Note: the PDK is modified. The flow below ran on ASAP7 with modified .lib files, in which the cells' delays, pin capacitances and power were randomly rescaled. The results are therefore not those of the original ASAP7. The other PDK files (.lef, .gds, wire RC) are unchanged.

### src/rtl/uart_rx_byte.sv
// UART 8N1 receiver with a 1-deep valid/ready output buffer.
// Define UART_RX_PARITY_EN for 8E1 framing with a sticky o_parity_err output.
module uart_rx_byte #(
  parameter int BIT_DIV     = 469,
  parameter int SYNC_STAGES = 2
) (
  input  logic       i_clk,
  input  logic       i_reset,
  input  logic       i_rxd,
  output logic [7:0] o_data,
  output logic       o_valid,
  input  logic       i_ready,
  output logic       o_frame_err,
  output logic       o_overrun,
`ifdef UART_RX_PARITY_EN
  output logic       o_parity_err,
`endif
  input  logic       i_clear_err
);

  localparam int CNT_W = $clog2(BIT_DIV);
  localparam logic [CNT_W-1:0] HALF_M1 = CNT_W'(BIT_DIV / 2 - 1);
  localparam logic [CNT_W-1:0] FULL_M1 = CNT_W'(BIT_DIV - 1);

  typedef enum logic [2:0] {
    S_IDLE,
    S_START,
    S_DATA,
`ifdef UART_RX_PARITY_EN
    S_PARITY,
`endif
    S_STOP,
    S_BREAK
  } state_t;

  state_t                 state;
  logic [SYNC_STAGES-1:0] sync_q;
  logic [SYNC_STAGES:0]   prime_q;
  logic                   rxs;
  logic                   rxs_d;
  logic                   rx_fall;
  logic [CNT_W-1:0]       cnt;
  logic [2:0]             bit_idx;
  logic                   bit_tick;
  logic [7:0]             shift_p0;
  logic                   done_p1;

`ifdef UART_RX_PARITY_EN
  function automatic logic parity_bad(input logic [7:0] d, input logic p);
    return ^{d, p};
  endfunction
`endif

  assign rxs      = sync_q[SYNC_STAGES-1];
  assign bit_tick = (cnt == FULL_M1);
  // prime_q keeps the reset-time ones in the synchroniser from looking like a
  // falling edge, so a line held low across reset is ignored until it rises.
  assign rx_fall  = prime_q[SYNC_STAGES] & rxs_d & ~rxs;

  always_ff @(posedge i_clk or posedge i_reset) begin
    if (i_reset) begin
      sync_q  <= '1;
      prime_q <= '0;
      rxs_d   <= 1'b1;
    end else begin
      sync_q  <= {sync_q[SYNC_STAGES-2:0], i_rxd};
      prime_q <= {prime_q[SYNC_STAGES-1:0], 1'b1};
      rxs_d   <= rxs;
    end
  end

  // Stage p0: frame FSM, bit sampling and error detection
  always_ff @(posedge i_clk or posedge i_reset) begin
    if (i_reset) begin
      state       <= S_IDLE;
      cnt         <= '0;
      bit_idx     <= '0;
      done_p1     <= 1'b0;
      o_frame_err <= 1'b0;
`ifdef UART_RX_PARITY_EN
      o_parity_err <= 1'b0;
`endif
    end else begin
      done_p1     <= 1'b0;
      o_frame_err <= 1'b0;
`ifdef UART_RX_PARITY_EN
      if (i_clear_err) o_parity_err <= 1'b0;
`endif
      case (state)
        S_IDLE: begin
          if (rx_fall) begin
            state <= S_START;
            cnt   <= '0;
          end
        end
        S_START: begin
          if (cnt == HALF_M1) begin
            cnt     <= '0;
            bit_idx <= '0;
            state   <= rxs ? S_IDLE : S_DATA;
          end else begin
            cnt <= cnt + 1'b1;
          end
        end
        S_DATA: begin
          if (bit_tick) begin
            cnt     <= '0;
            bit_idx <= bit_idx + 1'b1;
            if (bit_idx == 3'd7) begin
`ifdef UART_RX_PARITY_EN
              state <= S_PARITY;
`else
              state <= S_STOP;
`endif
            end
          end else begin
            cnt <= cnt + 1'b1;
          end
        end
`ifdef UART_RX_PARITY_EN
        S_PARITY: begin
          if (bit_tick) begin
            cnt   <= '0;
            state <= S_STOP;
            if (parity_bad(shift_p0, rxs)) o_parity_err <= 1'b1;
          end else begin
            cnt <= cnt + 1'b1;
          end
        end
`endif
        S_STOP: begin
          if (bit_tick) begin
            cnt <= '0;
            if (rxs) begin
              done_p1 <= 1'b1;
              state   <= S_IDLE;
            end else begin
              o_frame_err <= 1'b1;
              state       <= S_BREAK;
            end
          end else begin
            cnt <= cnt + 1'b1;
          end
        end
        S_BREAK: begin
          if (rxs) state <= S_IDLE;
        end
        default: state <= S_IDLE;
      endcase
    end
  end

  always_ff @(posedge i_clk) begin
    if (state == S_DATA && bit_tick) shift_p0 <= {rxs, shift_p0[7:1]};
  end

  // Stage p1: output buffer and overrun tracking
  always_ff @(posedge i_clk or posedge i_reset) begin
    if (i_reset) begin
      o_data    <= '0;
      o_valid   <= 1'b0;
      o_overrun <= 1'b0;
    end else begin
      if (i_clear_err) o_overrun <= 1'b0;
      if (done_p1) begin
        if (!o_valid || i_ready) begin
          o_data  <= shift_p0;
          o_valid <= 1'b1;
        end else begin
          o_overrun <= 1'b1;
        end
      end else if (o_valid && i_ready) begin
        o_valid <= 1'b0;
      end
    end
  end

endmodule

### config.mk
export PLATFORM = asap7
export DESIGN_NAME = uart_rx_byte
export DESIGN_NICKNAME = d
export VERILOG_FILES = /design/src/rtl/uart_rx_byte.sv
export SDC_FILE = /design/constraint.sdc
export NUM_CORES = 1
export LEC_CHECK = 0
export ABC_AREA = 0
export BC_NLDM_LIB_FILES = /design/modified/asap7sc7p5t_AO_RVT_FF_nldm_211120.lib /design/modified/asap7sc7p5t_INVBUF_RVT_FF_nldm_220122.lib /design/modified/asap7sc7p5t_OA_RVT_FF_nldm_211120.lib /design/modified/asap7sc7p5t_SIMPLE_RVT_FF_nldm_211120.lib /design/modified/asap7sc7p5t_SEQ_RVT_FF_nldm_220123.lib
export BUFFER_PORTS_ARGS = -buffer_cell BUFx2_ASAP7_75t_R
export CAP_MARGIN = 20
export CORE_MARGIN = 2.5
export CORE_UTILIZATION = 60
export CORNER = BC
export CTS_CLUSTER_DIAMETER = 50
export CTS_CLUSTER_SIZE = 30
export DETAILED_ROUTE_END_ITERATION = 16
export GPL_ROUTABILITY_DRIVEN = 0
export GPL_TIMING_DRIVEN = 0
export PLACE_DENSITY = 0.88
export SETUP_SLACK_MARGIN = 2.0
export SLEW_MARGIN = 0
export SYNTH_ARGS = -nofsm -noshare
export SYNTH_HDL_FRONTEND = slang
export SYNTH_SLANG_ARGS = --single-unit
### constraint.sdc
# times in ps, capacitances in fF
create_clock -name i_clk -period 140 [get_ports i_clk]
set_input_delay 7 -clock i_clk [delete_from_list [all_inputs] [get_ports i_clk]]
set_output_delay 7 -clock i_clk [all_outputs]
set_load 10 [all_outputs]
### asap7_excerpts/config.mk
# From asap7/config.mk (excerpt)
# The design's config.mk overrides what is set with ?=.
export DONT_USE_CELLS          = *x1p*_ASAP7* *xp*_ASAP7*
export DONT_USE_CELLS          += SDF* ICG*
export IO_PLACER_H             ?= M4
export IO_PLACER_V             ?= M5
export MIN_ROUTING_LAYER       ?= M2
export MIN_CLK_ROUTING_LAYER   ?= M4
export MAX_ROUTING_LAYER       ?= M7
### asap7_excerpts/tech.lef
# From asap7/lef/asap7_tech_1x_201209.lef (excerpt)
LAYER M1
  TYPE ROUTING ;
  DIRECTION VERTICAL ;
  PITCH 0.036 ;
  WIDTH 0.018 ;
END M1
LAYER M2
  TYPE ROUTING ;
  DIRECTION HORIZONTAL ;
  WIDTH 0.018 ;
  PITCH 0.045 0.036 ;
END M2
LAYER M3
  TYPE ROUTING ;
  DIRECTION VERTICAL ;
  PITCH 0.036 ;
  WIDTH 0.018 ;
END M3
LAYER M4
  TYPE ROUTING ;
  DIRECTION HORIZONTAL ;
  PITCH 0.048 ;
  WIDTH 0.024 ;
END M4
LAYER M5
  TYPE ROUTING ;
  DIRECTION VERTICAL ;
  PITCH 0.048 ;
  WIDTH 0.024 ;
END M5
LAYER M6
  TYPE ROUTING ;
  DIRECTION HORIZONTAL ;
  PITCH 0.064 ;
  WIDTH 0.032 ;
END M6
LAYER M7
  TYPE ROUTING ;
  DIRECTION VERTICAL ;
  PITCH 0.064 ;
  WIDTH 0.032 ;
  TYPE ROUTING ;
  DIRECTION VERTICAL ;
END M7
# From asap7/lef/asap7sc7p5t_28_R_1x_220121a.lef (excerpt)
SITE asap7sc7p5t
  CLASS CORE ;
  SIZE 0.054 BY 0.270 ;
END asap7sc7p5t
### asap7_excerpts/setRC.tcl
# From asap7/setRC.tcl (excerpt)
# Resistance in kohm and capacitance in fF, per um of wire. Final timing uses extracted values instead.
set_layer_rc -layer M2 -resistance 4.62311E-02 -capacitance 1.84542E-01
set_layer_rc -layer M3 -resistance 3.63251E-02 -capacitance 1.53955E-01
set_layer_rc -layer M4 -resistance 2.03083E-02 -capacitance 1.89434E-01
set_layer_rc -layer M5 -resistance 1.93005E-02 -capacitance 1.71593E-01
set_layer_rc -layer M6 -resistance 1.18619E-02 -capacitance 1.76146E-01
set_layer_rc -layer M7 -resistance 1.25311E-02 -capacitance 1.47030E-01
set_wire_rc -signal -resistance 3.23151E-02 -capacitance 1.73323E-01
set_wire_rc -clock -resistance 5.13971E-02 -capacitance 1.44549E-01
### asap7_excerpts/modified/cells.lib
/* modified .lib: these are not the original PDK's values */
/* Excerpt of the modified library that the flow read. Cells: for some kinds of gate, the type with
   the most instances after synthesis (run 1). It also covers part of the worst setup path after
   layout (run 1). Delay tables are given for some arcs of that path, cut to the rows and columns
   near its slews and loads. Of an arc's conditions, only those that set its delay on the path are
   kept. The other tables are samples, cut to their first index points. Units and nominal
   conditions, the same in each file, are given once. Everything else is left out. */
/* /design/modified/asap7sc7p5t_AO_RVT_FF_nldm_211120.lib (modified) */
library (asap7sc7p5t_AO_RVT_FF_nldm_211120) {
  delay_model : table_lookup;
  capacitive_load_unit (1,ff);
  leakage_power_unit : "1pW";
  time_unit : "1ps";
  voltage_unit : "1V";
  input_threshold_pct_fall : 50;
  input_threshold_pct_rise : 50;
  nom_voltage : 0.77;
  output_threshold_pct_fall : 50;
  output_threshold_pct_rise : 50;
  slew_lower_threshold_pct_fall : 10;
  slew_lower_threshold_pct_rise : 10;
  slew_upper_threshold_pct_fall : 90;
  slew_upper_threshold_pct_rise : 90;
  lu_table_template (delay_template_7x7_x1) {
    variable_1 : input_net_transition;
    variable_2 : total_output_net_capacitance;
  }
  cell (AO221x1_ASAP7_75t_R) {
    area : 0.1458;
    pin (Y) {
      direction : output;
      function : "(A1 * A2) + (B1 * B2) + (C)";
      max_capacitance : 46.08;
      timing () {
        related_pin : "B1";
        timing_sense : positive_unate;
        timing_type : combinational;
        when : "(A1 * !A2 * B2 * !C)";
        cell_rise (delay_template_7x7_x1) {
          index_1 ("10, 20, 40");
          index_2 ("1.44, 2.88");
          values ( \
            "12.5329, 15.2006", \
            "14.2125, 16.8794", \
            "16.6652, 19.4009" \
          );
        }
      }
    }
    pin (A1) {
      direction : input;
      capacitance : 0.576838;
    }
    pin (A2) {
      direction : input;
      capacitance : 0.539233;
    }
    pin (B1) {
      direction : input;
      capacitance : 0.627479;
    }
    pin (B2) {
      direction : input;
      capacitance : 0.591345;
    }
    pin (C) {
      direction : input;
      capacitance : 0.587853;
    }
  }
  cell (AOI21x1_ASAP7_75t_R) {
    area : 0.11664;
    leakage_power () {
      value : 102.607;
    }
    pin (Y) {
      direction : output;
      function : "(!A1 * !B) + (!A2 * !B)";
      max_capacitance : 23.04;
    }
    pin (A1) {
      direction : input;
      capacitance : 1.36377;
    }
    pin (A2) {
      direction : input;
      capacitance : 1.19875;
    }
    pin (B) {
      direction : input;
      capacitance : 1.36578;
    }
  }
}
/* /design/modified/asap7sc7p5t_INVBUF_RVT_FF_nldm_220122.lib (modified) */
library (asap7sc7p5t_INVBUF_RVT_FF_nldm_211120) {
  lu_table_template (delay_template_7x7_x1) {
    variable_1 : input_net_transition;
    variable_2 : total_output_net_capacitance;
  }
  power_lut_template (power_template_7x7_x1) {
    variable_1 : input_transition_time;
    variable_2 : total_output_net_capacitance;
  }
  cell (BUFx2_ASAP7_75t_R) {
    area : 0.0729;
    leakage_power () {
      value : 122.64;
    }
    pin (Y) {
      direction : output;
      function : "A";
      max_capacitance : 92.16;
    }
    pin (A) {
      direction : input;
      capacitance : 0.750155;
    }
  }
  cell (BUFx6f_ASAP7_75t_R) {
    area : 0.1458;
    pin (Y) {
      direction : output;
      function : "A";
      max_capacitance : 184.32;
      timing () {
        related_pin : "A";
        timing_sense : positive_unate;
        timing_type : combinational;
        cell_rise (delay_template_7x7_x1) {
          index_1 ("5, 10, 20");
          index_2 ("2.88, 5.76, 11.52, 23.04");
          values ( \
            "6.14878, 7.08307, 8.69869, 11.6661", \
            "7.01536, 7.94492, 9.54651, 12.5127", \
            "8.40972, 9.35006, 10.9586, 13.9427" \
          );
        }
      }
    }
    pin (A) {
      direction : input;
      capacitance : 1.73311;
    }
  }
  cell (INVx1_ASAP7_75t_R) {
    area : 0.04374;
    leakage_power () {
      value : 41.4226;
    }
    pin (Y) {
      direction : output;
      function : "!A";
      max_capacitance : 46.08;
      timing () {
        related_pin : "A";
        timing_sense : negative_unate;
        timing_type : combinational;
        cell_rise (delay_template_7x7_x1) {
          index_1 ("20, 40, 80");
          index_2 ("2.88, 5.76");
          values ( \
            "10.9305, 16.101", \
            "14.5797, 20.8138", \
            "19.6255, 28.0182" \
          );
        }
      }
      internal_power () {
        related_pin : "A";
        rise_power (power_template_7x7_x1) {
          index_1 ("5, 10");
          index_2 ("0.72, 1.44");
          values ( \
            "0.131136, 0.135058", \
            "0.126261, 0.128622" \
          );
        }
      }
    }
    pin (A) {
      direction : input;
      capacitance : 0.622182;
    }
  }
}
/* /design/modified/asap7sc7p5t_OA_RVT_FF_nldm_211120.lib (modified) */
library (asap7sc7p5t_OA_RVT_FF_nldm_211120) {
  lu_table_template (delay_template_7x7_x1) {
    variable_1 : input_net_transition;
    variable_2 : total_output_net_capacitance;
  }
  power_lut_template (power_template_7x7_x1) {
    variable_1 : input_transition_time;
    variable_2 : total_output_net_capacitance;
  }
  cell (OA21x2_ASAP7_75t_R) {
    area : 0.10206;
    leakage_power () {
      value : 145.623;
    }
    pin (Y) {
      direction : output;
      function : "(A1 * B) + (A2 * B)";
      max_capacitance : 92.16;
      timing () {
        related_pin : "A1";
        timing_sense : positive_unate;
        timing_type : combinational;
        cell_rise (delay_template_7x7_x1) {
          index_1 ("5, 10, 20");
          index_2 ("1.44, 2.88");
          values ( \
            "12.7819, 14.85", \
            "13.9762, 16.0448", \
            "16.2661, 18.3134" \
          );
        }
      }
      internal_power () {
        related_pin : "B";
        when : "(!A1 * A2)";
        rise_power (power_template_7x7_x1) {
          index_1 ("5, 10, 20");
          index_2 ("1.44, 2.88");
          values ( \
            "0.179091, 0.187379", \
            "0.174225, 0.181962", \
            "0.170302, 0.175839" \
          );
        }
      }
    }
    pin (A1) {
      direction : input;
      capacitance : 0.803864;
    }
    pin (A2) {
      direction : input;
      capacitance : 0.843037;
    }
    pin (B) {
      direction : input;
      capacitance : 0.827217;
    }
  }
}
/* /design/modified/asap7sc7p5t_SIMPLE_RVT_FF_nldm_211120.lib (modified) */
library (asap7sc7p5t_SIMPLE_RVT_FF_nldm_250407) {
  lu_table_template (delay_template_7x7) {
    variable_1 : input_net_transition;
    variable_2 : total_output_net_capacitance;
  }
  cell (AND2x2_ASAP7_75t_R) {
    area : 0.08748;
    cell_leakage_power : 101.442;
    leakage_power () {
      value : 101.442;
    }
    pin (Y) {
      direction : output;
      function : "(A * B)";
      max_capacitance : 92.16;
    }
    pin (A) {
      direction : input;
      capacitance : 0.627735;
    }
    pin (B) {
      direction : input;
      capacitance : 0.640482;
    }
  }
  cell (AND3x4_ASAP7_75t_R) {
    area : 0.20412;
    pin (Y) {
      direction : output;
      function : "(A * B * C)";
      max_capacitance : 184.32;
      timing () {
        related_pin : "A";
        timing_sense : positive_unate;
        timing_type : combinational;
        cell_rise (delay_template_7x7) {
          index_1 ("10, 20, 40");
          index_2 ("2.88, 5.76");
          values ( \
            "20.4789, 23.4595", \
            "23.2743, 26.2428", \
            "27.3174, 30.3491" \
          );
        }
      }
    }
    pin (A) {
      direction : input;
      capacitance : 1.20464;
    }
    pin (B) {
      direction : input;
      capacitance : 1.15519;
    }
    pin (C) {
      direction : input;
      capacitance : 1.19457;
    }
  }
  cell (NAND2x1_ASAP7_75t_R) {
    area : 0.08748;
    cell_leakage_power : 139.474;
    leakage_power () {
      value : 139.474;
    }
    pin (Y) {
      direction : output;
      function : "(!A) + (!B)";
      max_capacitance : 46.08;
      timing () {
        related_pin : "A";
        timing_sense : negative_unate;
        timing_type : combinational;
        cell_rise (delay_template_7x7) {
          index_1 ("5, 10, 20");
          index_2 ("0.72, 1.44");
          values ( \
            "5.89375, 7.41547", \
            "7.13942, 8.67023", \
            "9.34367, 11.1651" \
          );
        }
      }
    }
    pin (A) {
      direction : input;
      capacitance : 1.31636;
    }
    pin (B) {
      direction : input;
      capacitance : 1.31827;
    }
  }
  cell (NOR2x1_ASAP7_75t_R) {
    area : 0.08748;
    cell_leakage_power : 55.0475;
    leakage_power () {
      value : 55.0475;
    }
    pin (Y) {
      direction : output;
      function : "(!A * !B)";
      max_capacitance : 46.08;
      timing () {
        related_pin : "A";
        timing_sense : negative_unate;
        timing_type : combinational;
        cell_rise (delay_template_7x7) {
          index_1 ("5, 10, 20");
          index_2 ("0.72, 1.44, 2.88");
          values ( \
            "4.11866, 5.26536, 7.50816", \
            "4.85846, 6.04176, 8.29578", \
            "5.81156, 7.22238, 9.72696" \
          );
        }
      }
    }
    pin (A) {
      direction : input;
      capacitance : 0.99139;
    }
    pin (B) {
      direction : input;
      capacitance : 1.00481;
    }
  }
  cell (OR3x1_ASAP7_75t_R) {
    area : 0.08748;
    cell_leakage_power : 107.754;
    leakage_power () {
      value : 107.754;
    }
    pin (Y) {
      direction : output;
      function : "(A) + (B) + (C)";
      max_capacitance : 46.08;
      timing () {
        related_pin : "A";
        timing_sense : positive_unate;
        timing_type : combinational;
        cell_rise (delay_template_7x7) {
          index_1 ("5, 10");
          index_2 ("0.72, 1.44");
          values ( \
            "5.39219, 6.51569", \
            "6.15179, 7.27672" \
          );
        }
      }
    }
    pin (A) {
      direction : input;
      capacitance : 0.745212;
    }
    pin (B) {
      direction : input;
      capacitance : 0.699033;
    }
    pin (C) {
      direction : input;
      capacitance : 0.736746;
    }
  }
  cell (TIEHIx1_ASAP7_75t_R) {
    area : 0.04374;
    cell_leakage_power : 1.21943;
    leakage_power () {
      value : 1.21943;
    }
    pin (H) {
      direction : output;
      function : "1";
    }
  }
  cell (XNOR2x2_ASAP7_75t_R) {
    area : 0.16038;
    cell_leakage_power : 165.171;
    leakage_power () {
      value : 165.171;
    }
    pin (Y) {
      direction : output;
      function : "(A * B) + (!A * !B)";
      max_capacitance : 92.16;
      timing () {
        related_pin : "A";
        timing_sense : non_unate;
        timing_type : combinational;
        cell_rise (delay_template_7x7) {
          index_1 ("5, 10");
          index_2 ("1.44, 2.88");
          values ( \
            "14.3074, 15.8719", \
            "15.1046, 16.6728" \
          );
        }
      }
    }
    pin (A) {
      direction : input;
      capacitance : 1.40691;
    }
    pin (B) {
      direction : input;
      capacitance : 1.31864;
    }
  }
}
/* /design/modified/asap7sc7p5t_SEQ_RVT_FF_nldm_220123.lib (modified) */
library (asap7sc7p5t_SEQ_RVT_FF_nldm_220123) {
  lu_table_template (delay_template_7x7) {
    variable_1 : input_net_transition;
    variable_2 : total_output_net_capacitance;
  }
  power_lut_template (passive_power_template_7x1) {
    variable_1 : input_transition_time;
  }
  cell (DFFASRHQNx1_ASAP7_75t_R) {
    area : 0.37908;
    leakage_power () {
      value : 265.033;
    }
    pin (QN) {
      direction : output;
      function : "IQN";
      max_capacitance : 46.08;
      timing () {
        related_pin : "CLK";
        timing_sense : non_unate;
        timing_type : rising_edge;
        cell_fall (delay_template_7x7) {
          index_1 ("20, 40, 80");
          index_2 ("5.76, 11.52");
          values ( \
            "32.1869, 40.4191", \
            "34.384, 42.6212", \
            "37.3029, 45.5489" \
          );
        }
      }
    }
    pin (CLK) {
      direction : input;
      capacitance : 0.618877;
      internal_power () {
        when : "(!D * !RESETN * !SETN * !QN)";
        rise_power (passive_power_template_7x1) {
          index_1 ("5, 10");
          values ( \
            "0.2676, 0.263728" \
          );
        }
      }
    }
    pin (D) {
      direction : input;
      capacitance : 0.766818;
    }
    pin (RESETN) {
      direction : input;
      capacitance : 0.987578;
    }
    pin (SETN) {
      direction : input;
      capacitance : 1.43229;
    }
    ff (IQN,IQNN) {
      clear : "!SETN";
      clocked_on : "CLK";
      next_state : "!D";
      preset : "!RESETN";
    }
  }
}
(results with the modified .lib)
# After elaboration in Yosys (flattened, before gate mapping)
# Index checks and enable logic that the tools add are counted.
# word_totals
register_bits,41
latch_bits,0
mem_bits_rw,0
rom_bits,0
input_bits,5
out_inout_bits,11
word_cells,73
memories,0
# classes
add_sub_neg,2
mul,0
div_mod_pow,0
n_lt_le_gt_ge,0
eq_ne,14
n_shift,0
n_mux,28
bitwise,3
n_reduce_logical,14
# ops
cell,n
$mux 3,9
$mux 9,3
$pmux 9 s3,1
$pmux 3 s5,1
$mux 1,12
$ne 2x2->1 const B,6
$add 9x1->9 const B,1
$eq 9x8->1 const B,1
$eq 9x9->1 const B,1
$eq 3x2->1 const B,2
$eq 3x3->1 const B,2
$pmux 3 s2,1
$reduce_and 2->1,3
$reduce_and 6->1,1
$reduce_bool 2->1,2
$add 3x1->3 const B,1
$eq 3x1->1 const B,1
$logic_not 3->1,1
$reduce_and 3->1,1
$reduce_bool 3->1,1
$and 1x1->1,2
$logic_and 1x1->1,2
$mux 2,1
$ne 2x1->1 const B,1
other kinds (4),4

# Depth between registers and ports, before layout
# Gate-level depths: netlist (run 1).
# depth
depth_word,4
depth_mapped,6
ltp_nobuf,5

# Least setup slack after synthesis (run 1)
# OpenSTA, ideal clock, no wires.
# synth_path
path_kind,reg2reg
startpoint,register state[0]
endpoint,register cnt[8]
setup_time_ps,7.7
arrival_time_ps,115.5
required_ps,132.3
path_slack_ps,16.8
path_stages_with_launch,6
path_buffers,0
period_less_slack_ps,123.2
cell_sequence,DFFASRHQNx1 NAND2x1 AO21x2 AND5x2 XNOR2x1 AND2x4
# synth_via
elab_chain_cells,4
elab_cells_between_ends,9
cone_classes,4 x eq/ne; 1 x mux; 4 x reduce/logical
# synth_rtl
item,line,rtl
start: declaration,36,state_t state;
start signal: assignment,100,state <= rxs ? S_IDLE : S_DATA;
$eq 3x2->1,89,case (state)
$reduce_or 2->1 (no line),--,
$reduce_bool 3->1 (no line),--,
$reduce_and 2->1 (no line),--,
end signal: assignment,102,cnt <= cnt + 1'b1;
end signal: assignment,117,cnt <= cnt + 1'b1;
end signal: assignment,142,cnt <= cnt + 1'b1;
end: declaration,42,logic [CNT_W-1:0] cnt;
# Parallel ways exist; a longest one is shown, timed or not.
# A chain may end at the register's enable or synchronous reset.

# Worst setup path in the final report (run 1)
# layout_path
startpoint,register state[0]
endpoint,register cnt[6]
# Same word-level chain as after synthesis.

# Cells and area after synthesis (run 1), for the excerpt's cell types
# synth_cells_by_type
lib_cell,n,area_um2
DFFASRHQNx1,33,12.510
INVx1,32,1.400
OA21x2,18,1.837
NAND2x1,13,1.137
AOI21x1,10,1.166
AND2x2,10,0.875
OR3x1,7,0.612
NOR2x1,5,0.437
XNOR2x2,4,0.642
BUFx2,3,0.219
AND3x4,2,0.408
AO221x1,2,0.292
BUFx6f,1,0.146
TIEHIx1,1,0.044
types not in the excerpt (21),56,8.165
all cells,197,29.889

# Slew, load and delay along the final worst setup path (run 1)
# Loads are pin plus wire capacitance. Wire resistance can move a delay away from a plain table lookup.
# layout_launch
path_kind,reg2reg
launch_clk_at_ps,24.0
# layout_arcs
lib_cell,arc,edge_in_out,input_wire_delay_ps,input_slew_ps,load_cap_fF,arc_delay_ps,t_out_ps
DFFASRHQNx1,CLK -> QN,rise -> fall,0.0,20.0,7.76,34.4,58.4
INVx1,A -> Y,fall -> rise,1.4,28.7,3.15,12.9,72.7
AND3x1,B -> Y,rise -> rise,0.2,17.3,4.36,30.4,103.3
AO221x1,B1 -> Y,rise -> rise,0.2,31.9,1.75,16.2,119.7
BUFx6f,A -> Y,rise -> rise,0.1,9.4,11.16,8.4,128.2
AND3x4,A -> Y,rise -> rise,2.1,10.9,0.86,18.6,149.0
# layout_capture
arrival_time_ps,149.0
required_ps,156.2
path_slack_ps,7.1

(results with the modified .lib)
==> results by group, run 1 <==
Status
  • Status: finished, final reports clean

Drt
  • Drt pass-1 iters: 2
  • Top sig layer: M5
  • Final wirelength: roughly 470 um
  • Via count: 1943
  • Initial drt markers: 40
  • M3 Routed Length: 243 um
  • Routed len/inst: 1.511 um
  • M2 WL: 182 um
  • Antenna-violating nets left: 0
  • M4 wire length: 34 um
  • Vias per inst: 6.208
  • DRC violations left: 0

Worst setup path
  • Critical-path cell list: INVx1 -> AND3x1 -> AO221x1 -> BUFx6f -> AND3x4
  • Flop2flop setup slack: around 7.1 ps
  • Slowest stage delay, CP: 34 ps
  • Critical Path Sink Type: flip-flop
  • Worst Path Arrival: 149 ps
  • CP startpoint kind: flip-flop
  • Delay-heaviest family, CP: simple AND/OR/NAND/NOR gates
  • Buf/Inv on CP: 2
  • Worst path slowest cell: DFFASRHQNx1
  • Top fanout value on the critical path: 9
  • CP required: between 150 and 200 ps
  • Kind of critical path: flip-flop to flip-flop

Pwr
  • P_leak: 25.22 nW
  • Cell area power density: 28740 mW/mm^2
  • Max rail drop VDD: 8.413 mV

Clock network
  • Postcts setup bufs: 0
  • Worst-path clk slew: roughly 20 ps
  • TritonCTS clock tree: done
  • CTS max path bufs: 2
  • Root buffer cell: BUFx2
  • H-tree depth: 2
  • Clock Latency Late Sink: around 24 ps
  • Post_cts resized: 0
  • Sink Count: 41
  • CTS Buf Count: 5

Yosys
  • Simple-Gate Fraction of Synth Area: 25.51%
  • Adder-cell share of the synthesized area: 0%
  • Register area share after synthesis: 49.66%
  • XOR/XNOR Fraction of Synth Area: under 10%
  • Synth area leader: DFFASRHQNx1
  • Share of the synthesized area in the top cell type: roughly two fifths
  • #FFs+latches synth: 41
  • Compound-gate portion of the synthesized area: 15.76%
  • Main combinational cell family by area after synthesis: simple AND/OR/NAND/NOR gates
  • Post-synthesis cell type count: 35
  • Post-Synthesis Cells: 197
  • Cell Area, Synth: 29.89 sq um
  • Top cells by area, synth: DFFASRHQNx1 42%, DFFHQNx1 7.8%, OA21x2 6.1%
  • Syn. warnings: 1
  • Syn Area/Cell: 0.1517 sq um

Timing
  • Fin. Hold Viols: 0
  • Least-Margin Pin Slew: around 52 ps
  • Fin. max-slew vios: 0
  • TNS Setup: 0 ps
  • Final setup fails: 0
  • Rel. slew slack: 83.70%
  • Highest Clock Rate: between 7000 and 8000 MHz
  • Minimum clock period: 132.9 ps
  • Unrepaired setup endpoints after global routing: false
  • Tcrit/Tclk final: 94.91%
  • Final Skew: 3.006 ps

Cells and area
  • FILL cells: 230
  • Area grow syn2layout: 20.34%
  • Post-Layout Cell Count: 313
  • Layout cell share with drive strength beyond 1: 33.46%
  • # diodes: 0
  • Final #Nets: 267

Global route
  • Largest net degree at the start of global routing: 27
  • Gr usage total: between 4 and 5%
  • Global-route wire length before repair: 803 um
  • Vias in the first global route: between 1500 and 2000
  • Total grt overflow: 0

Floorplan
  • FP Rows: 25
  • # IOs: 16
  • Chip width: 12.06 um
  • Die height: 12.06 um
  • Starting Density: 63.57%
  • Die ar.: 145.4 sq um
  • Core area: 47.02 sq um

Place
  • Buffers on Ports: 15
  • HPWL after DPL: roughly 360 um
  • Placed Cells: approximately 300

Job
  • Max-cap violations: 0

Min path
  • Worst min path class: input port to flip-flop
## cells in the final DEF (no fill, tap or decap), types with 2 or more instances in the layout
cell / n
AND3x4: 2
NAND2x1: 13
XNOR2x2: 4
OR4x1: 3
DFFASRHQNx1: 33
OR3x1: 7
AOI21x1: 10
BUFx16f: 2
DFFHQNx1: 8
AND2x2: 10
OA21x2: 18
OR2x2: 4
AO21x1: 5
NOR2x1: 5
OAI21x1: 4
TIEHIx1: 34
AND3x1: 4
AND2x4: 5
AO221x1: 2
INVx1: 32
OR5x1: 4
BUFx2: 32
AND4x1: 7
## final timing paths
| path | start | depth (start not counted) | endpoint |
|---|---|---|---|
| min in group asynchronous | i_reset | 3 | o_data[2]$_DFFE_PP0P_ |
| worst min register to register | sync_q[0]$_DFF_PP1_ | 1 | sync_q[1]$_DFF_PP1_ |
| worst max register to register | state[0]$_DFFE_PP0P_ | 5 | cnt[6]$_DFFE_PP0P_ |
| worst max-delay path | state[0]$_DFFE_PP0P_ | 5 | cnt[6]$_DFFE_PP0P_ |
| max in group asynchronous | i_reset | 4 | sync_q[0]$_DFF_PP1_ |
| worst min-delay path | i_rxd | 4 | sync_q[0]$_DFF_PP1_ |
## logic make-up after synthesis
kind of cell / after synthesis
flip-flops: 41
AO/OA/AOI/OAI: 42
AND/OR/NAND/NOR: 71
other: 1
XOR/XNOR: 5
buffers and inverters: 37
## power by group
part           internal [mW]  switching [mW]
Combinational          0.200           0.146
Sequential             0.317          0.0843
Clock                 0.0973           0.190
Total                  0.614           0.420
## registers in the layout, indices dropped and copies added (netlist names)
register     count
bit_idx          3
cnt              9
done_p1          1
o_data           8
o_frame_err      1
o_overrun        1
o_valid          1
prime_q          3
rxs_d            1
shift_p0         8
state            3
sync_q           2
## tightest hold or removal path, stage by stage
cell and delay [ps]:
BUFx2 6, BUFx2 6, BUFx2 6, BUFx2 6
## cell type report
type                       instances  area (sq um)  area share [%]
buffer                             5        0.4520           1.257
inverter                          32         1.400           3.891
clock inverter                     2        0.4228           1.176
tap                               50         1.458           4.054
sequential                        41         14.84           41.26
clock buffer                       6        0.6853           1.905
timing repair buffer              25         2.070           5.756
multi-input combinational        118         13.15           36.56
tie                               34         1.487           4.135
## timing repair
item	CTS	global route
endpoints found under the hold margin	10	0
hold buffers	9	0
endpoints found under the setup margin	0	0
## synthesized netlist by cell type, drive strengths merged
cell type	count
AOI21	10
AND4	7
AO221	2
DFFHQN	8
AO211	1
OR4	3
XNOR2	5
OR2	4
OAI21	4
AOI211	1
TIEHI	1
AND3	6
AND5	2
BUF	5
NOR2	5
AND2	15
NAND2	14
NOR3	2
OA21	18
INV	32
OR3	8
OR5	5
DFFASRHQN	33
AO21	6
## per-stage QoR
step	utilization (%)	total power [mW]	setup slack [ps]	instance area (sq um)	hold WS (ps)
after floorplan	-	0.7175	16.81	31.33	1.715
after global placement	72.06	0.7409	12.58	33.88	7.836
after detailed placement	72.74	0.7474	11.03	34.20	7.865
after CTS	76.50	1.035	9.258	35.97	0.04182
after global routing	76.50	1.065	3.548	35.97	0.5765
final	76.50	1.034	7.127	35.97	0.8092
## layer usage
metal / up-vias / global-route usage, %
M7: - / 0
M6: 0 / 0
M5: 0 / 1.351
M4: 18 / 1.324
M3: 93 / 8.350
M2: 1081 / 8.434
M1: 751 / -
No activity file was read; power rests on OpenSTA's default activity.
==> inputs of run 2 (changes only) <==
Settings changed: BUFFER_PORTS_ARGS -buffer_cell BUFx2_ASAP7_75t_R to -buffer_cell BUFx3_ASAP7_75t_R.
(results with the modified .lib)
==> run 2 against run 1 <==
Net effect:
- clock-buffer cell count is 1 lower
- sequential share of layout area is 0.56 points higher
- flip-flop and latch count unchanged
- design area decreased by 1.3%
- critical endpoint is now cnt[8]$_DFFE_PP0P_
- largest cell class unchanged
- largest power group unchanged
==> results by group, run 2 (synthesized netlist as in run 1, its figures left out) <==
Floorplan
  • Die height: 12.06 um (unchanged)
  • Starting Density: 63.57% (unchanged)
  • FP Rows: 25 (unchanged)
  • # IOs: 16 (unchanged)
  • Die ar.: 145.4 sq um (unchanged)
  • Core area: 47.02 sq um (unchanged)
  • Chip width: 12.06 um (unchanged)

Job
  • Max-cap violations: 0 (unchanged)

Timing
  • Final setup fails: 0 (unchanged)
  • Fin worst setup slack: 9.530 ps (was 7.127 ps)
  • Worst Hold Slack: 1.711 ps (was 0.8092 ps)
  • Fin. Hold Viols: 0 (unchanged)
  • Highest Clock Rate: 7665 MHz (was 7526 MHz)
  • Unrepaired setup endpoints after global routing: false (unchanged)
  • Least-Margin Pin Slew: 81.73 ps (was 52.16 ps)
  • Rel. slew slack: 74.46% (was 83.70%)
  • Tcrit/Tclk final: 93.19% (was 94.91%)
  • Final Skew: 2.353 ps (was 3.006 ps)
  • Minimum clock period: 130.5 ps (was 132.9 ps)
  • Fin. max-slew vios: 0 (unchanged)
  • TNS Setup: 0 ps (unchanged)

Clock network
  • TritonCTS clock tree: done (unchanged)
  • Worst-path clk slew: 17 ps (was 20 ps)
  • CTS max path bufs: 2 (unchanged)
  • Clock Latency Late Sink: 23 ps (was 24 ps)
  • H-tree depth: 2 (unchanged)
  • Root buffer cell: BUFx2 (unchanged)
  • Sink Count: 41 (unchanged)
  • CTS Buf Count: 5 (unchanged)
  • Postcts setup bufs: 0 (unchanged)

Cells and area
  • Post-Layout Cell Count: 312 (was 313)
  • Leading cell type in the layout, fill and taps excluded: TIEHIx1 (unchanged)
  • Layout cell share with drive strength beyond 1: 33.21% (was 33.46%)
  • # diodes: 0 (unchanged)
  • FILL cells: 235 (was 230)
  • Commonest cells after routing, fill and taps aside: 34 x TIEHIx1, 33 x DFFASRHQNx1, 32 x INVx1 (was 34 x TIEHIx1, 33 x DFFASRHQNx1, 32 x INVx1, 32 x BUFx2, 18 x OA21x2)
  • Largest register FFs: 9 (unchanged)
  • Top reg by flops: cnt (unchanged)
  • Area grow syn2layout: 18.73% (was 20.34%)
  • Final core occ: 75.47% (was 76.50%)
  • Leading registers by flop count: cnt: 9 flops, o_data: 8 flops, shift_p0: 8 flops (unchanged)
  • Final #Nets: 267 (unchanged)

Place
  • HPWL after DPL: 357.8 um (was 363.3 um)
  • Placed Cells: 296 (unchanged)
  • Setup WS pre-CTS: 11.83 ps (was 11.03 ps)
  • Buffers on Ports: 15 (unchanged)

Worst setup path
  • Top fanout value on the critical path: 7 (was 9)
  • CP startpoint: state[0]$_DFFE_PP0P_ (unchanged)
  • Flop2flop setup slack: 10 ps (was 7 ps)
  • Critical Path Sink Type: flip-flop (unchanged)
  • Reg2reg start: state[0]$_DFFE_PP0P_ (unchanged)
  • Kind of critical path: flip-flop to flip-flop (unchanged)
  • CP Capture Point: cnt[8]$_DFFE_PP0P_ (was cnt[6]$_DFFE_PP0P_)
  • Worst r2r dst: cnt[8]$_DFFE_PP0P_ (was cnt[6]$_DFFE_PP0P_)
  • CP required: 156 ps (about the same)
  • CP startpoint kind: flip-flop (unchanged)
  • Worst Path Arrival: 147 ps (was 149 ps)
  • FF-to-FF path depth: 5 (unchanged)

Drt
  • Drt pass-1 iters: 2 (unchanged)
  • Via count: 1872 (was 1943)
  • Antenna-violating nets left: 0 (unchanged)
  • Initial drt markers: 47 (was 40)
  • Routed len/inst: 1.468 um (was 1.511 um)
  • DRC violations left: 0 (unchanged)
  • Final wirelength: 458 um (was 473 um)
  • Vias per inst: 6.000 (was 6.208)

Global route
  • Largest net degree at the start of global routing: 19 (was 27)
  • Global-route wire length before repair: 789 um (was 803 um)
  • Vias in the first global route: 1745 (was 1818)
  • Gr usage total: 3.976% (was 4.031%)
  • Total grt overflow: 0 (unchanged)

Min path
  • HP Start: i_rxd (unchanged)
  • Worst min path class: input port to flip-flop (unchanged)

Pwr
  • Cell area power density: 26990 mW/mm^2 (was 28740 mW/mm^2)
  • P_leak: 25.18 nW (was 25.22 nW)
  • Max rail drop VDD: 7.112 mV (was 8.413 mV)

Status
  • Status: finished, final reports clean (unchanged)
[run 2: power by group]
part           leakage (nW)  switching, mW  internal (mW)  total [mW]
combinational          18.4          0.147          0.199       0.346
sequential             6.30         0.0847          0.318       0.402
clock                 0.452          0.165         0.0447       0.209
total                  25.2          0.396          0.562       0.958
[run 2: timing repair]
action / CTS / global route
gates resized for setup: 0 / 0
hold endpoints to repair: 3 / 1
hold buffers: 8 / 1
[run 2: how the worst min path moves through the flow]
stage / to / slack [ps] / cells after the start
6_report: sync_q[0]$_DFF_PP1_ / 2 / 4
5_1_grt: sync_q[0]$_DFF_PP1_ / 1 / 4
4_1_cts: o_valid$_DFFE_PP0P_ / 0.6 / 4
3_5_place_dp: sync_q[0]$_DFF_PP1_ / 7 / 1
3_3_place_gp: sync_q[0]$_DFF_PP1_ / 7 / 1
2_1_floorplan: sync_q[0]$_DFF_PP1_ / 2 / 0
[run 2: layout make-up]
type | count | area (sq um) | share of cell area (%)
Tie cell | 34 | 1.487 | 4.191
Sequential cell | 41 | 14.84 | 41.82
Tap cell | 50 | 1.458 | 4.108
Buffer | 5 | 0.4520 | 1.274
Clock inverter | 2 | 0.1604 | 0.4519
Timing Repair Buffer | 25 | 2.172 | 6.122
Multi-Input combinational cell | 118 | 13.15 | 37.06
Clock buffer | 5 | 0.3645 | 1.027
Inverter | 32 | 1.400 | 3.944
[run 2: routing by layer]
metal / GRT usage, % / routed length, um / vias to the layer above
M1: - / - / 749
M2: 8.801 / 187 / 1023
M3: 7.839 / 231 / 86
M4: 1.568 / 29 / 14
M5: 1.048 / 10 / 0
M6: 0 / 0 / 0
M7: 0 / 0 / -
[run 2: per-stage QoR]
stage | power, mW | cell area, sq um
final | 0.9579 | 35.49
after global routing | 0.9920 | 35.49
after CTS | 0.9589 | 35.41
after detailed placement | 0.7485 | 34.31
after global placement | 0.7413 | 34.10
after floorplan | 0.7175 | 31.33
[run 2: critical path, stage by stage, from the launching register on]
cell and delay, ps:
DFFASRHQNx1 34, NAND2x1 14, AO21x2 14, AND5x2 33, XNOR2x1 12, AND2x4 14
==> inputs of run 3 (changes only) <==
Settings changed: CORE_MARGIN 2.5 to 1, REMOVE_ABC_BUFFERS set to 1.
(results with the modified .lib)
==> run 3 against run 2 <==
Net effect:
- die area shrank 44%
- sequential share of layout area decreased by 0.83 points
- maximum frequency increased by 0.87%
- utilization rose by 0.93 points
- clock-buffer cell count rose by 2
- highest routed layer unchanged
==> results by group, run 3 (synthesized netlist as in run 1, its figures left out) <==
Drt
  • Via count: 1877 (was 1872)
  • Routed len/inst: 1.333 um (was 1.468 um)
  • DRC violations left: 0 (unchanged)
  • Initial drt markers: 18 (was 47)
  • Final wirelength: 420 um (was 458 um)
  • Antenna-violating nets left: 0 (unchanged)
  • Drt pass-1 iters: 2 (unchanged)
  • Vias per inst: 5.959 (was 6.000)

Timing
  • Minimum clock period: 129.4 ps (was 130.5 ps)
  • Tcrit/Tclk final: 92.39% (was 93.19%)
  • Final Skew: 2.812 ps (was 2.353 ps)
  • Final setup fails: 0 (unchanged)
  • Least-Margin Pin Slew: 76.82 ps (was 81.73 ps)
  • Rel. slew slack: 75.99% (was 74.46%)
  • Highest Clock Rate: 7731 MHz (was 7665 MHz)
  • Fin. max-slew vios: 0 (unchanged)
  • Unrepaired setup endpoints after global routing: false (unchanged)
  • Worst Hold Slack: 2.306 ps (was 1.711 ps)
  • Fin. Hold Viols: 0 (unchanged)

Place
  • HPWL after DPL: 300.3 um (was 357.8 um)
  • Buffers on Ports: 15 (unchanged)
  • Placed instance area: 33.88 sq um (was 34.31 sq um)

Cells and area
  • Commonest cells after routing, fill and taps aside: 34 x TIEHIx1, 33 x INVx1, 33 x DFFASRHQNx1 (was 34 x TIEHIx1, 33 x DFFASRHQNx1, 32 x INVx1)
  • Final #Nets: 269 (was 267)
  • Leading registers by flop count: cnt: 9 flops, o_data: 8 flops, shift_p0: 8 flops (unchanged)
  • Final core occ: 76.40% (was 75.47%)
  • Non-Filler Cell Area, Final: 36.20 sq um (was 35.49 sq um)
  • Top reg by flops: cnt (unchanged)
  • Layout cell share with drive strength beyond 1: 33.96% (was 33.21%)
  • Largest register FFs: 9 (unchanged)
  • # diodes: 0 (unchanged)
  • Leading cell type in the layout, fill and taps excluded: TIEHIx1 (unchanged)
  • Area grow syn2layout: 21.12% (was 18.73%)

Worst setup path
  • Kind of critical path: flip-flop to flip-flop (unchanged)
  • Worst Path Arrival: 147 ps (about the same)
  • Worst path slowest cell: DFFASRHQNx1 (unchanged)
  • Reg2reg start: state[1]$_DFFE_PP0P_ (was state[0]$_DFFE_PP0P_)
  • CP required: 157 ps (was 156 ps)
  • CP startpoint kind: flip-flop (unchanged)
  • Critical-path cell list: NAND2x1 -> AO21x2 -> AND5x2 -> XNOR2x1 -> AND2x4 (unchanged)
  • Slowest stage delay, CP: 34 ps (about the same)
  • Critical Path Sink Type: flip-flop (unchanged)
  • CP startpoint: state[1]$_DFFE_PP0P_ (was state[0]$_DFFE_PP0P_)
  • Top fanout value on the critical path: 8 (was 7)

Clock network
  • Sink Count: 41 (unchanged)
  • CTS Buf Count: 5 (unchanged)
  • Root buffer cell: BUFx2 (unchanged)
  • Worst-path clk slew: 19 ps (was 17 ps)
  • Clock Latency Late Sink: 24 ps (was 23 ps)
  • CTS max path bufs: 2 (unchanged)
  • TritonCTS clock tree: done (unchanged)
  • H-tree depth: 2 (unchanged)

Global route
  • Vias in the first global route: 1690 (was 1745)
  • Global-route wire length before repair: 715 um (was 789 um)
  • Gr usage total: 7.004% (was 3.976%)
  • Largest net degree at the start of global routing: 21 (was 19)
  • Total grt overflow: 0 (unchanged)

Pwr
  • Sequential Power Share: 36.0% (was 42.0%)
  • Cell area power density: 30130 mW/mm^2 (was 26990 mW/mm^2)
  • P_leak: 26.00 nW (was 25.18 nW)
  • Int Pwr: 0.6760 mW (was 0.5617 mW)
  • Net Sw Frac: 38.02% (was 41.36%)
  • Power share of the clock group: 29.0% (was 21.9%)
  • Sw Pwr: 0.4147 mW (was 0.3962 mW)
  • Logic pwr share: 35.0% (was 36.1%)
  • Max rail drop VDD: 8.446 mV (was 7.112 mV)

Job
  • Max-cap violations: 0 (unchanged)

Floorplan
  • Core area: 47.39 sq um (was 47.02 sq um)
  • # IOs: 16 (unchanged)
  • Die height: 9.057 um (was 12.06 um)
  • FP Rows: 25 (unchanged)
  • Die ar.: 82.03 sq um (was 145.4 sq um)
  • Chip width: 9.057 um (was 12.06 um)
  • Starting Density: 63.08% (was 63.57%)

Status
  • Status: finished, final reports clean (unchanged)

Min path
  • Worst min path class: input port to async pin (was input port to flip-flop)
run 3: changes by cell type in the layout (fill, tap and decap cells not counted), sizes merged:
cell,before,now
INV,34,33
BUF,35,39
run 3: area by class of cell:
class                           instances  area [sq um]
Clock inverter                          1       0.04374
Tie cell                               34         1.487
Fill cell                             240         11.18
Clock buffer                            7         1.006
Inverter                               32         1.400
Timing Repair Buffer                   32         2.799
Tap cell                               50         1.458
Sequential cell                        41         14.84
Multi-Input combinational cell        118         13.17
run 3: critical path: cells and delay by family (launching register included):
kind                      cells  cell delay, ps
and+or+nand+nor               3              60
DFF                           1              34
AOI/OAI and AO/OA             1              15
xor gates and xnor gates      1              12
run 3: final timing paths:
check / end / depth (start not counted) / slack [ps]
setup reg to reg: cnt[8]$_DFFE_PP0P_ / 5 / 11
hold / removal: o_data[2]$_DFFE_PP0P_ / 2 / 2
min in group i_clk: o_overrun$_DFF_PP0_ / 5 / 6
max in group asynchronous: sync_q[1]$_DFF_PP1_ / 3 / 97
hold reg to reg: prime_q[1]$_DFF_PP0_ / 1 / 17
setup / recovery: cnt[8]$_DFFE_PP0P_ / 5 / 11
run 3: metrics by stage:
| stage | power [mW] | setup slack [ps] | std cells | setup TNS (ps) |
|---|---|---|---|---|
| finish | 1.091 | 10.65 | 315 | 0 |
| detailed placement | 0.7455 | -8.722 | 291 | -11.50 |
| CTS | 1.063 | 6.345 | 309 | 0 |
| floorplan | 0.7174 | 1.594 | 225 | 0 |
| global route | 1.126 | 8.260 | 315 | 0 |
| global placement | 0.7407 | -8.719 | 290 | -11.91 |
run 3: power groups by stage:
| stage | Clock, mW | Sequential (mW) | Combinational, mW |
|---|---|---|---|
| 5_1_grt | 0.333 | 0.398 | 0.395 |
| 4_1_cts | 0.321 | 0.400 | 0.342 |
| 2_1_floorplan | 0 | 0.399 | 0.319 |
| 6_report | 0.316 | 0.393 | 0.382 |
| 3_5_place_dp | 0 | 0.408 | 0.337 |
| 3_3_place_gp | 0 | 0.408 | 0.332 |
run 3: routing by layer:
layer,vias up,wire (um),global-route usage [%]
M1,755,-,-
M5,0,14,2.922
M7,-,0,0
M2,1019,167,15.76
M3,89,202,13.05
M6,0,0,0
M4,14,35,2.792
run 3: repair_timing:
| action | in CTS | in global routing |
|---|---|---|
| hold buffers | 8 | 2 |
| setup buffers | 2 | 4 |
| resized for setup | 1 | 0 |
| pin swaps | 0 | 0 |
| endpoints found under the hold margin | 3 | 2 |
| setup endpoints to repair | 9 | 1 |
